$ cat config.mk
export PLATFORM = ihp-sg13g2
export DESIGN_NAME = instruction_fetch_unit
export DESIGN_NICKNAME = d
export VERILOG_FILES = /design/src/rtl/instruction_fetch_unit.sv
export SDC_FILE = /design/constraint.sdc
export NUM_CORES = 1
export LEC_CHECK = 0
export BUFFER_PORTS_ARGS = -buffer_cell sg13g2_buf_4
export CORE_MARGIN = 24
export CORE_UTILIZATION = 50
export CTS_BUF_LIST = sg13g2_buf_8
export CTS_CLUSTER_SIZE = 4
export DETAILED_ROUTE_END_ITERATION = 7
export GPL_TIMING_DRIVEN = 0
export PLACE_DENSITY = 0.74
export SYNTH_ARGS = -nofsm -noshare
export SYNTH_HDL_FRONTEND = slang
export SYNTH_SLANG_ARGS = --single-unit
$ cat constraint.sdc
create_clock -name Clk -period 3.05 [get_ports Clk]
set_clock_uncertainty 0.1 [all_clocks]
set_input_delay 0.7625 -clock Clk [delete_from_list [all_inputs] [get_ports Clk]]
set_output_delay 0.7625 -clock Clk [all_outputs]
set_load 0.02 [all_outputs]
$ cat src/rtl/instruction_fetch_unit.sv
// Instruction fetch requester: owns the PC, issues one-cycle-latency memory reads and
// buffers (PC, Inst) pairs in a small FIFO toward decode, with redirect-driven flush.
module instruction_fetch_unit #(
  parameter logic [31:0] RESET_PC   = 32'h0000_0000,
  parameter int          FIFO_DEPTH = 2
) (
  input  logic        Clk,
  input  logic        Rst_n,
  output logic [31:0] Mem_Addr,
  input  logic [31:0] Mem_Inst,
  output logic        Out_Valid,
  input  logic        Out_Ready,
  output logic [31:0] Out_Inst,
  output logic [31:0] Out_PC,
  input  logic        Redirect,
  input  logic [31:0] Redirect_PC
);

  localparam int PW = (FIFO_DEPTH > 1) ? $clog2(FIFO_DEPTH) : 1;
  localparam int CW = PW + 1;

  logic [31:0]   r_pc;
  logic [31:0]   r_req_pc;
  logic          r_inflight;
  logic [PW-1:0] r_rd_ptr;
  logic [PW-1:0] r_wr_ptr;
  logic [CW-1:0] r_count;
  logic [31:0]   r_fifo_pc   [FIFO_DEPTH];
  logic [31:0]   r_fifo_inst [FIFO_DEPTH];

  logic          w_pop;
  logic          w_push;
  logic          w_issue;
  logic [CW:0]   w_need;

  assign Out_Valid = (r_count != '0);
  assign Out_PC    = Out_Valid ? r_fifo_pc[r_rd_ptr]   : 32'h0;
  assign Out_Inst  = Out_Valid ? r_fifo_inst[r_rd_ptr] : 32'h0;
  assign Mem_Addr  = r_pc;

  assign w_pop  = Out_Valid & Out_Ready;
  assign w_push = r_inflight;

  // Slots already spoken for after this edge; a new request needs one more free slot.
  assign w_need  = {1'b0, r_count} + (CW+1)'(r_inflight) - (CW+1)'(w_pop);
  assign w_issue = (w_need < (CW+1)'(FIFO_DEPTH));

  always_ff @(posedge Clk or negedge Rst_n) begin
    if (!Rst_n) begin
      r_pc       <= RESET_PC;
      r_inflight <= 1'b0;
      r_rd_ptr   <= '0;
      r_wr_ptr   <= '0;
      r_count    <= '0;
    end else if (Redirect) begin
      r_pc       <= Redirect_PC & ~32'h3;
      r_inflight <= 1'b0;
      r_rd_ptr   <= '0;
      r_wr_ptr   <= '0;
      r_count    <= '0;
    end else begin
      r_inflight <= w_issue;
      if (w_issue) r_pc <= r_pc + 32'd4;
      if (w_push)  r_wr_ptr <= r_wr_ptr + PW'(1);
      if (w_pop)   r_rd_ptr <= r_rd_ptr + PW'(1);
      r_count <= r_count + CW'(w_push) - CW'(w_pop);
    end
  end

  always_ff @(posedge Clk) begin
    if (!Redirect && w_issue) r_req_pc <= r_pc;
    if (!Redirect && w_push) begin
      r_fifo_pc[r_wr_ptr]   <= r_req_pc;
      r_fifo_inst[r_wr_ptr] <= Mem_Inst;
    end
  end

  always_ff @(posedge Clk) begin
    if (Rst_n && !Redirect && w_push && !w_pop)
      assert (r_count < CW'(FIFO_DEPTH));
  end

endmodule

==> results of run 1 <==
==> synthesized netlist by cell type (all sizes together) <==
cell / instances
a21o: 2
a21oi: 66
a22oi: 2
and2: 3
and3: 5
and4: 6
buf: 64
dfrbpq: 189
inv: 12
mux2: 151
nand2: 101
nand2b: 63
nand3: 13
nand3b: 3
nand4: 7
nor2: 10
nor2b: 3
nor3: 9
nor4: 20
o21ai: 34
or2: 1
or4: 2
tiehi: 1
tielo: 1
xnor2: 27
xor2: 1
==> worst reg2reg max path, stage delays in order (launching register included) <==
cell and delay [ns]:
dfrbpq_1 0.17, buf_4 0.10, nand2b_1 0.09, a21o_1 0.17
nand3b_1 0.07, buf_4 0.15, buf_4 0.13, buf_1 0.27
mux2_1 0.23
==> layer usage <==
layer	up-vias	track usage, %	wire length [um]
Metal3	110	14.3	15600
Metal1	3578	-	-
Metal4	0	0	1070
Metal2	3011	21.9	17600
Metal5	-	0	0
==> layout make-up <==
type / count / area [um2]
clock inverters: 3 / 16.3
fillers: 1475 / 10000
multi-input cells: 529 / 6270
inverters: 12 / 67.1
clock buffers: 49 / 1160
plain buffers: 64 / 579
repair buffers: 212 / 2680
tie cells: 158 / 1150
flip-flops and latches: 189 / 9260
==> cell families (layout without fill, tap and decap cells) <==
group,after synthesis,in the layout,synth area share (%)
AO/OA/AOI/OAI,104,104,5.96
flip-flops,189,189,57.2
XOR/XNOR,28,28,2.51
buffers and inverters,76,340,3.99
multiplexers,151,151,16.9
AND/OR/NAND/NOR,246,246,13.3
other,2,158,0.0896
==> metrics by stage <==
step	std cells	worst slack, ns	hold slack, ns
4_1_cts	1216	0.201	0.204
5_1_grt	1216	0.0638	0.224
2_1_floorplan	952	1.37	0.172
3_5_place_dp	1164	0.539	0.200
6_report	1216	0.304	0.206
3_3_place_gp	1109	0.775	0.185
==> path summary, 6_finish.rpt <==
path | depth (start not counted) | slack (ns) | startpoint | to
worst max-delay path | 8 | 0.30 | r_rd_ptr$_DFFE_PN0P_ | Out_PC[14]
worst min-delay path | 2 | 0.21 | r_req_pc[29]$_DFFE_PP_ | r_req_pc[29]$_DFFE_PP_
worst max register to register | 8 | 1.45 | r_inflight$_DFF_PN0_ | r_req_pc[16]$_DFFE_PP_
worst min register to register | 2 | 0.21 | r_req_pc[29]$_DFFE_PP_ | r_req_pc[29]$_DFFE_PP_
max in group asynchronous | 4 | 1.51 | Rst_n | Mem_Addr[4]$_DFFE_PN0P_
min in group asynchronous | 2 | 0.73 | Rst_n | r_wr_ptr$_DFFE_PN0P_
==> sequential cells by signal, indices dropped and copies added (netlist names) <==
name	flops
Mem_Addr	30
r_count	2
r_fifo_inst	64
r_fifo_pc	60
r_inflight	1
r_rd_ptr	1
r_req_pc	30
r_wr_ptr	1
==> where the power goes <==
group | switching [uW] | internal, uW | total, uW
sequential | 265 | 4270 | 4530
combinational | 483 | 654 | 1140
clock | 702 | 1180 | 1880
total | 1450 | 6100 | 7550
==> results.md, run 1 <==
- Ant diodes: 0
- WP buf/inv: 6
- Total power draw: between 7000 and 8000 uW
- GRT Util Overall: 8.85%
- Post-CTS Setup Repair Bufs: 0
- Period utilisation layout: about 90%
- Max incr delay on CP: 0.23 ns
- Worst Path Arrival: about 1.9 ns
- Area after DPL: 20000 um2
- Wirelength, routed: 34300 um
- Number of global-route vias before repair: around 7300
- Share of layout cells above drive strength 1: between 10% and 20%
- Via count: about 6700
- Largest area contributor in the netlist: dfrbpq_1
- Final Hold Fails: 0
- Die Area: between 50000 and 60000 um2
- DRC viols: 0
- Max-Cap Viols: 0
- Grt ovf: 0
- Leading post-synthesis cells by cell area: dfrbpq_1, mux2_1, nand2_1
- IO Count: about 170
- CP Class: reg -> out
- Gp weighted congestion: 0.540
- Seq/Total Area, Yosys: a little under three fifths
- Cells after synthesis: approximately 800
- Die Y: between 200 and 250 um
- Worst path required time: approximately 2.2 ns
- H-tree lvl count: 5
- Dpl hpwl: 26800 um
- Commonest non-fill, non-tap cell in the layout: dfrbpq_1
- Die Wd: roughly 230 um
- Leakage power: about 0.78 uW
- Initial core utilization: between 50% and 60%
- Area grow syn2layout: 30.8%
- Synth Cell Area: between 15000 and 20000 um2
- Largest net degree at the start of global routing: 17
- CP cell instances: buf_1 -> buf_1 -> buf_1 -> buf_1 -> buf_1 -> nand2_1 -> a21oi_1 -> buf_4
- Port Buffer Count: 157
- Cts hold-fix bufs: 0
- Number of unique standard cell types used by synthesis: 33
- Clock tree from TritonCTS: done
- Clock slew at reported path FFs: approximately 0.03 ns
- N_taps: 0
- Vias per cell: approximately 5.5
- Yosys reg bits: 189
- First-pass iteration count of the detailed router: 4
- CP startpoint kind: register
- Initial antenna violation count: 0
- Worst Hold Class: reg -> reg
- Setup Viol. Count Final: 0
- Most frequent cells in the layout: dfrbpq_1, buf_4, tiehi, mux2_1, nand2_1
- Worst vdd ir: roughly 6.3 mV
- TritonCTS Sinks: 189
- Setup TNS Final: 0 ns
- Fin area: approximately 21000 um2
- Fin util: between 60 and 70%
- Syn Area/Cell: just over 20 um2
- Cell mode on critical path: buf_1
- CTS root buf: buf_8
- Worst-Skew Late Latency: 0.31 ns
- Synth top area share: 57.2%
- Yosys warns: 1
- Clk buf depth: 3
- Global-route wire length before repair: about 52000 um
- RSZ-0062 raised after global routing: false
- # nets final: 1283
- CTS Buf Count: 49
- Antenna viol nets, final: 0
- Slew headroom: approximately 87%
- Pins over their fanout limit: 1
- Setup crit end kind: output pin
- Cell Rows: 46
- Top Family by Delay on Critical Path: buffers and inverters
- Power Dens Cells: between 300 and 400 nW/um2
- Drt initial violations: 300
- Slowest-stage cell, CP: buf_1
- Violated checks: fanout limit
- Wire length per cell: between 20 and 30 um
- Max Freq: 364 MHz
- Total core area: approximately 31000 um2
- Minimum clock period after layout: ~2.7 ns
- Worst-margin pin slew: 0.316 ns
- Resize count post-CTS: 0
- Outcome: finished, violations left
- CP max FO: 8
- Max-slew violations: 0
Note: power is estimated with default switching activity, not from simulation.
==> run 2, diff against run 1 <==
--- a/config.mk
+++ b/config.mk
@@ -5,7 +5,7 @@
 export SDC_FILE = /design/constraint.sdc
 export NUM_CORES = 1
 export LEC_CHECK = 0
-export BUFFER_PORTS_ARGS = -buffer_cell sg13g2_buf_4
+export BUFFER_PORTS_ARGS = -buffer_cell sg13g2_buf_2
 export CORE_MARGIN = 24
 export CORE_UTILIZATION = 50
 export CTS_BUF_LIST = sg13g2_buf_8
@@ -13,6 +13,7 @@
 export DETAILED_ROUTE_END_ITERATION = 7
 export GPL_TIMING_DRIVEN = 0
 export PLACE_DENSITY = 0.74
+export SKIP_CTS_REPAIR_TIMING = 1
 export SYNTH_ARGS = -nofsm -noshare
 export SYNTH_HDL_FRONTEND = slang
 export SYNTH_SLANG_ARGS = --single-unit
==> run 2 against run 1 <==
Effect of this change:
- the run still ends with fanout limit unresolved
- critical path depth is the same
- wire length rose by 0.40%
- register-to-register slack barely moved
- sequential power about the same
- die area unchanged
- via count fell by 0.21%
- final cell count barely moved
- setup slack got worse by 0.029 ns
- clock power barely moved
- hold slack got worse by 0.0079 ns
- critical endpoint unchanged
==> results.md, run 2 (same netlist as run 1, synthesis figures left out) <==
- Pins over their fanout limit: 1 (unchanged)
- Clock Power Share: 25.2% (+0.3 points)
- Via count: 6685 (-0.21%)
- Die Y: 228 um (unchanged)
- Drt initial violations: 305 (+1.7%)
- Largest net degree at the start of global routing: 17 (unchanged)
- Worst path required time: 2.19 ns (about the same)
- Gp weighted congestion: 0.539 (-0.22%)
- Max FFs per register: 64 (unchanged)
- Wire length per cell: 28.3 um (+0.48%)
- Filler Cell Count: 1526 (+3.5%)
- Setup TNS Final: 0 ns (unchanged)
- N_taps: 0 (unchanged)
- Ant diodes: 0 (unchanged)
- Sw Ratio: 19.4% (+0.16 points)
- Cell Rows: 46 (unchanged)
- Number of global-route vias before repair: 7204 (-1.5%)
- Clock tree from TritonCTS: done
- RSZ-0062 raised after global routing: false
- Setup Viol. Count Final: 0 (unchanged)
- H-tree lvl count: 5 (unchanged)
- Area grow syn2layout: 25.4%
- # nets final: 1282 (-0.078%)
- Setup crit end kind: output pin
- Antenna viol nets, final: 0 (unchanged)
- Outcome: finished, violations left
- CP startpoint kind: register
- Clk buf depth: 3 (unchanged)
- First-pass iteration count of the detailed router: 4 (unchanged)
- Die Area: 52000 um2 (unchanged)
- CP max FO: 8 (unchanged)
- Period utilisation layout: 91.0% (+0.96 points)
- DRC viols: 0 (unchanged)
- Combinational share of power: 14.1% (-1.0 points)
- Worst-margin pin slew: 0.324 ns (+0.00744 ns)
- Max-Cap Viols: 0 (unchanged)
- Worst setup startpoint: r_rd_ptr$_DFFE_PN0P_
- Grt ovf: 0 (unchanged)
- Worst Path Arrival: 1.91 ns (+0.03 ns)
- Slew headroom: 87.1% (-0.30 points)
- Worst Hold Class: reg -> reg
- Max Freq: 360 MHz (-1.1%)
- Final Hold Fails: 0 (unchanged)
- Die Wd: 228 um (unchanged)
- Share of layout cells above drive strength 1: 19.7% (about the same)
- Inst Count DP: 1163 (-0.086%)
- CTS Buf Count: 49 (unchanged)
- Global-route wire length before repair: 51500 um (-1.2%)
- Switch Pwr: 1450 uW (-0.33%)
- Largest registers: r_fifo_inst (64), r_fifo_pc (60)
- Total core area: 31200 um2 (unchanged)
- Seq pwr share: 60.7% (+0.7 points)
- Hold Crit Start: r_req_pc[29]$_DFFE_PP_
- Worst vdd ir: 4.30 mV (-32%)
- CP Class: reg -> out
- Most frequent cells in the layout: dfrbpq_1, buf_2, tiehi, mux2_1, nand2_1
- Violated checks: fanout limit
- TritonCTS Sinks: 189 (unchanged)
- Clock slew at reported path FFs: 0.03 ns (about the same)
- Initial antenna violation count: 0 (unchanged)
- GRT Util Overall: 8.84% (-0.011 points)
- Worst-Skew Late Latency: 0.31 ns (about the same)
- Power Internal: 6020 uW (-1.3%)
- Minimum clock period after layout: 2.78 ns (+0.0293 ns)
- Commonest non-fill, non-tap cell in the layout: dfrbpq_1
- Port Buffer Count: 157 (unchanged)
- Power Dens Cells: 368 nW/um2 (+3.1%)
- Dpl hpwl: 26600 um (-0.65%)
- Max-slew violations: 0 (unchanged)
- CTS root buf: buf_8
- Most flops, register: r_fifo_inst
- IO Count: 165 (unchanged)
- Leakage power: 0.811 uW (+3.6%)
- Critical R2R Launch: Mem_Addr[8]$_DFFE_PN0P_
- Vias per cell: 5.50 (-0.13%)
- Initial core utilization: 51.9% (unchanged)
- Wirelength, routed: 34400 um (+0.40%)
- Non-filler cells, final: 1215 (-0.082%)
[run 2: changes by cell type in the layout (fill, tap and decap cells not counted), sizes merged]
cell | previous run | this run
buf | 325 | 324
[run 2: final cells by class]
| type | instances | area, um2 | area share, % |
|---|---|---|---|
| Timing Repair Buffer | 211 | 1820 | 8.94 |
| Clock buffer | 49 | 1160 | 5.69 |
| Sequential cell | 189 | 9260 | 45.6 |
| Buffer | 64 | 579 | 2.85 |
| Multi-Input combinational cell | 529 | 6270 | 30.9 |
| Clock inverter | 3 | 16.3 | 0.0804 |
| Inverter | 12 | 67.1 | 0.331 |
| Tie cell | 158 | 1150 | 5.65 |
[run 2: through the flow]
step                hold slack (ns)  setup slack (ns)  power [uW]  utilization, %  cell area (um2)
finish                        0.198             0.274        7470            65.1            20300
global placement              0.187             0.774        5550            60.1            18700
floorplan                     0.172              1.37        5210               -            17300
CTS                           0.199             0.208        7500            65.1            20300
detailed placement            0.191             0.525        5620            61.3            19100
global route                  0.222            0.0176        7760            65.1            20300
[run 2: layer usage]
layer / routed length (um) / vias to the layer above / global-route usage [%] / share of wire, %
Metal4: 572 / 2 / 0.186 / 1.7
Metal2: 18400 / 3032 / 21.7 / 53
Metal3: 15500 / 83 / 14.2 / 45
Metal1: - / 3568 / - / -
Metal5: 0 / - / 0 / 0
[run 2: worst max-delay path: stages, from the launching register on]
cell and delay (ns):
dfrbpq_1 0.17, buf_1 0.22, buf_1 0.16, buf_1 0.22
buf_1 0.20, buf_1 0.27, nand2_1 0.11, a21oi_1 0.12
buf_2 0.15
[run 2: final timing paths]
kind	end	slack (ns)	depth (start not counted)
worst max-delay path	Out_PC[14]	0.27	8
worst min-delay path	r_req_pc[29]$_DFFE_PP_	0.20	2
worst max register to register	Mem_Addr[29]$_DFFE_PN0P_	1.44	9
worst min register to register	r_req_pc[29]$_DFFE_PP_	0.20	2
min in group asynchronous	Mem_Addr[20]$_DFFE_PN0P_	0.75	2
max in group asynchronous	Mem_Addr[8]$_DFFE_PN0P_	1.48	4
[run 2: power by group through the flow]
stage	Sequential, uW	Clock [uW]	Combinational, uW
CTS	4540	1900	1060
floorplan	4490	0	720
global route	4590	2000	1160
finish	4530	1880	1050
detailed placement	4560	0	1050
global placement	4540	0	1010
==> run 3, diff against run 2 <==
--- a/config.mk
+++ b/config.mk
@@ -6,13 +6,16 @@
 export NUM_CORES = 1
 export LEC_CHECK = 0
 export BUFFER_PORTS_ARGS = -buffer_cell sg13g2_buf_2
+export CELL_PAD_IN_SITES_DETAIL_PLACEMENT = 0
+export CELL_PAD_IN_SITES_GLOBAL_PLACEMENT = 1
 export CORE_MARGIN = 24
 export CORE_UTILIZATION = 50
 export CTS_BUF_LIST = sg13g2_buf_8
 export CTS_CLUSTER_SIZE = 4
 export DETAILED_ROUTE_END_ITERATION = 7
 export GPL_TIMING_DRIVEN = 0
-export PLACE_DENSITY = 0.74
+export HOLD_SLACK_MARGIN = 0.06
+export PLACE_DENSITY = 0.89
 export SKIP_CTS_REPAIR_TIMING = 1
 export SYNTH_ARGS = -nofsm -noshare
 export SYNTH_HDL_FRONTEND = slang
==> run 3 against run 2 <==
Effect of this change:
- the flow still finishes with violations (fanout limit)
- hold slack got worse by 0.0017 ns
- first-iteration DRC count fell by 26%
- largest power group unchanged
- power about the same
- non-clock buffer count up 1
- critical path type unchanged
- count of clock-buffer cells in the layout stayed put
- via count fell by 0.22%
- wire length down 3.1%
==> results.md, run 3 (same netlist as run 1, synthesis figures left out) <==
- Final Hold Fails: 0 (unchanged)
- N_taps: 0 (unchanged)
- Vias per cell: 5.49 (-0.31%)
- Initial core utilization: 51.9% (unchanged)
- Die Area: 52000 um2 (unchanged)
- Most flops, register: r_fifo_inst
- Total core area: 31200 um2 (unchanged)
- Critical R2R Launch: Mem_Addr[8]$_DFFE_PN0P_
- Worst hold endpoint: r_req_pc[14]$_DFFE_PP_
- Outcome: finished, violations left
- TritonCTS Sinks: 189 (unchanged)
- Max Freq: 387 MHz (+7.5%)
- Worst path required time: 2.19 ns (about the same)
- Metal2 Wirelength: 17000 um (-7.3%)
- R2R cell count: 9 (unchanged)
- First-pass iteration count of the detailed router: 4 (unchanged)
- Clk buf depth: 3 (unchanged)
- Number of global-route vias before repair: 7114 (-1.2%)
- IO Count: 165 (unchanged)
- Most frequent cells in the layout: dfrbpq_1, buf_2, tiehi, mux2_1, nand2_1
- # nets final: 1283 (+0.078%)
- GRT Util Overall: 8.49% (-0.36 points)
- Violated checks: fanout limit
- H-tree lvl count: 5 (unchanged)
- Clock tree from TritonCTS: done
- Share of layout cells above drive strength 1: 19.7% (about the same)
- Antenna viol nets, final: 0 (unchanged)
- Metal3 Wirelength: 15700 um (+1.2%)
- Worst Path Arrival: 1.72 ns (-0.19 ns)
- Area after DPL: 19100 um2 (about the same)
- Via count: 6670 (-0.22%)
- Leakage power: 0.809 uW (-0.18%)
- CP startpoint kind: register
- Period utilisation layout: 84.6% (-6.4 points)
- Max-Cap Viols: 0 (unchanged)
- R2R Path End: Mem_Addr[29]$_DFFE_PN0P_
- Gp weighted congestion: 0.547 (+1.5%)
- Drt initial violations: 225 (-26%)
- Global-route wire length before repair: 49900 um (-3.2%)
- Worst hold slack: 0.196 ns (-0.00172 ns)
- Worst hold stages: 2 (unchanged)
- Setup TNS Final: 0 ns (unchanged)
- Max FFs per register: 64 (unchanged)
- Die Wd: 228 um (unchanged)
- Worst vdd ir: 9.41 mV (+120%)
- Dpl hpwl: 26200 um (-1.8%)
- Worst-Skew Late Latency: 0.30 ns (about the same)
- Commonest non-fill, non-tap cell in the layout: dfrbpq_1
- Worst-margin pin slew: 0.264 ns (-0.0601 ns)
- Area grow syn2layout: 25.5% (about the same)
- DRC viols: 0 (unchanged)
- Clock slew at reported path FFs: 0.03 ns (about the same)
- Wire length per cell: 27.4 um (-3.2%)
- Hold Crit Start: r_req_pc[14]$_DFFE_PP_
- Fin area: 20300 um2 (about the same)
- Largest net degree at the start of global routing: 17 (unchanged)
- Largest registers: r_fifo_inst (64), r_fifo_pc (60)
- Port Buffer Count: 157 (unchanged)
- Ant diodes: 0 (unchanged)
- CP Class: reg -> out
- Max-slew violations: 0 (unchanged)
- CTS Buf Count: 49 (unchanged)
- RSZ-0062 raised after global routing: false
- Wirelength, routed: 33300 um (-3.1%)
- Slew headroom: 89.5% (+2.4 points)
- Pins over their fanout limit: 1 (unchanged)
- Power Dens Cells: 367 nW/um2 (about the same)
- Worst Hold Class: reg -> reg
- Metal4 wire length: 649 um (+13%)
- Fin util: 65.1% (about the same)
- Minimum clock period after layout: 2.58 ns (-0.194 ns)
- R2R setup slack: 1.44 ns (about the same)
- Die Y: 228 um (unchanged)
- Grt ovf: 0 (unchanged)
- Cell Rows: 46 (unchanged)
- CTS root buf: buf_8
- CP max FO: 8 (unchanged)
- Setup crit end kind: output pin
- Setup Viol. Count Final: 0 (unchanged)
- Initial antenna violation count: 0 (unchanged)
-- run 3: report_power, final --
part	total, uW	switching, uW	internal (uW)
combinational	1050	474	573
clock	1870	694	1180
sequential	4540	273	4270
-- run 3: cell type report --
type                    instances  area (um2)
clock buffers                  49        1160
repair buffers                212        1820
plain buffers                  64         579
clock inverters                 3        16.3
multi-input cells             529        6270
fillers                      1537       10900
tie cells                     158        1150
flip-flops and latches        189        9260
inverters                      12        67.1
-- run 3: worst max-delay path by stage --
stage / startpoint / end / slack, ns
4_1_cts: r_rd_ptr$_DFFE_PN0P_ / Out_Inst[28] / 0.42
2_1_floorplan: Out_Ready / r_req_pc[10]$_DFFE_PP_ / 1.37
5_1_grt: r_rd_ptr$_DFFE_PN0P_ / Out_Inst[28] / 0.26
3_3_place_gp: r_rd_ptr$_DFFE_PN0P_ / Out_PC[16] / 0.84
3_5_place_dp: r_rd_ptr$_DFFE_PN0P_ / Out_Inst[6] / 0.76
6_report: r_rd_ptr$_DFFE_PN0P_ / Out_Inst[8] / 0.47
-- run 3: per-layer routing --
| layer | vias to the layer above | global-route usage [%] | part of all wire [%] |
|---|---|---|---|
| Metal5 | - | 0 | 0.015 |
| Metal4 | 2 | 0 | 1.9 |
| Metal3 | 103 | 14.3 | 47 |
| Metal2 | 2989 | 20.2 | 51 |
| Metal1 | 3576 | - | - |
-- run 3: critical path, stage by stage (launching register included) --
cell and delay, ns:
dfrbpq_1 0.17, buf_1 0.20, buf_1 0.15, buf_1 0.21, buf_1 0.17, buf_1 0.20, nand2_1 0.09, a21oi_1 0.09
buf_2 0.14
-- run 3: through the flow --
step / cells / power, uW / worst slack (ns)
finish: 1216 / 7460 / 0.468
global route: 1216 / 7740 / 0.258
CTS: 1216 / 7490 / 0.418
detailed placement: 1164 / 5620 / 0.762
global placement: 1109 / 5540 / 0.841
floorplan: 952 / 5210 / 1.37
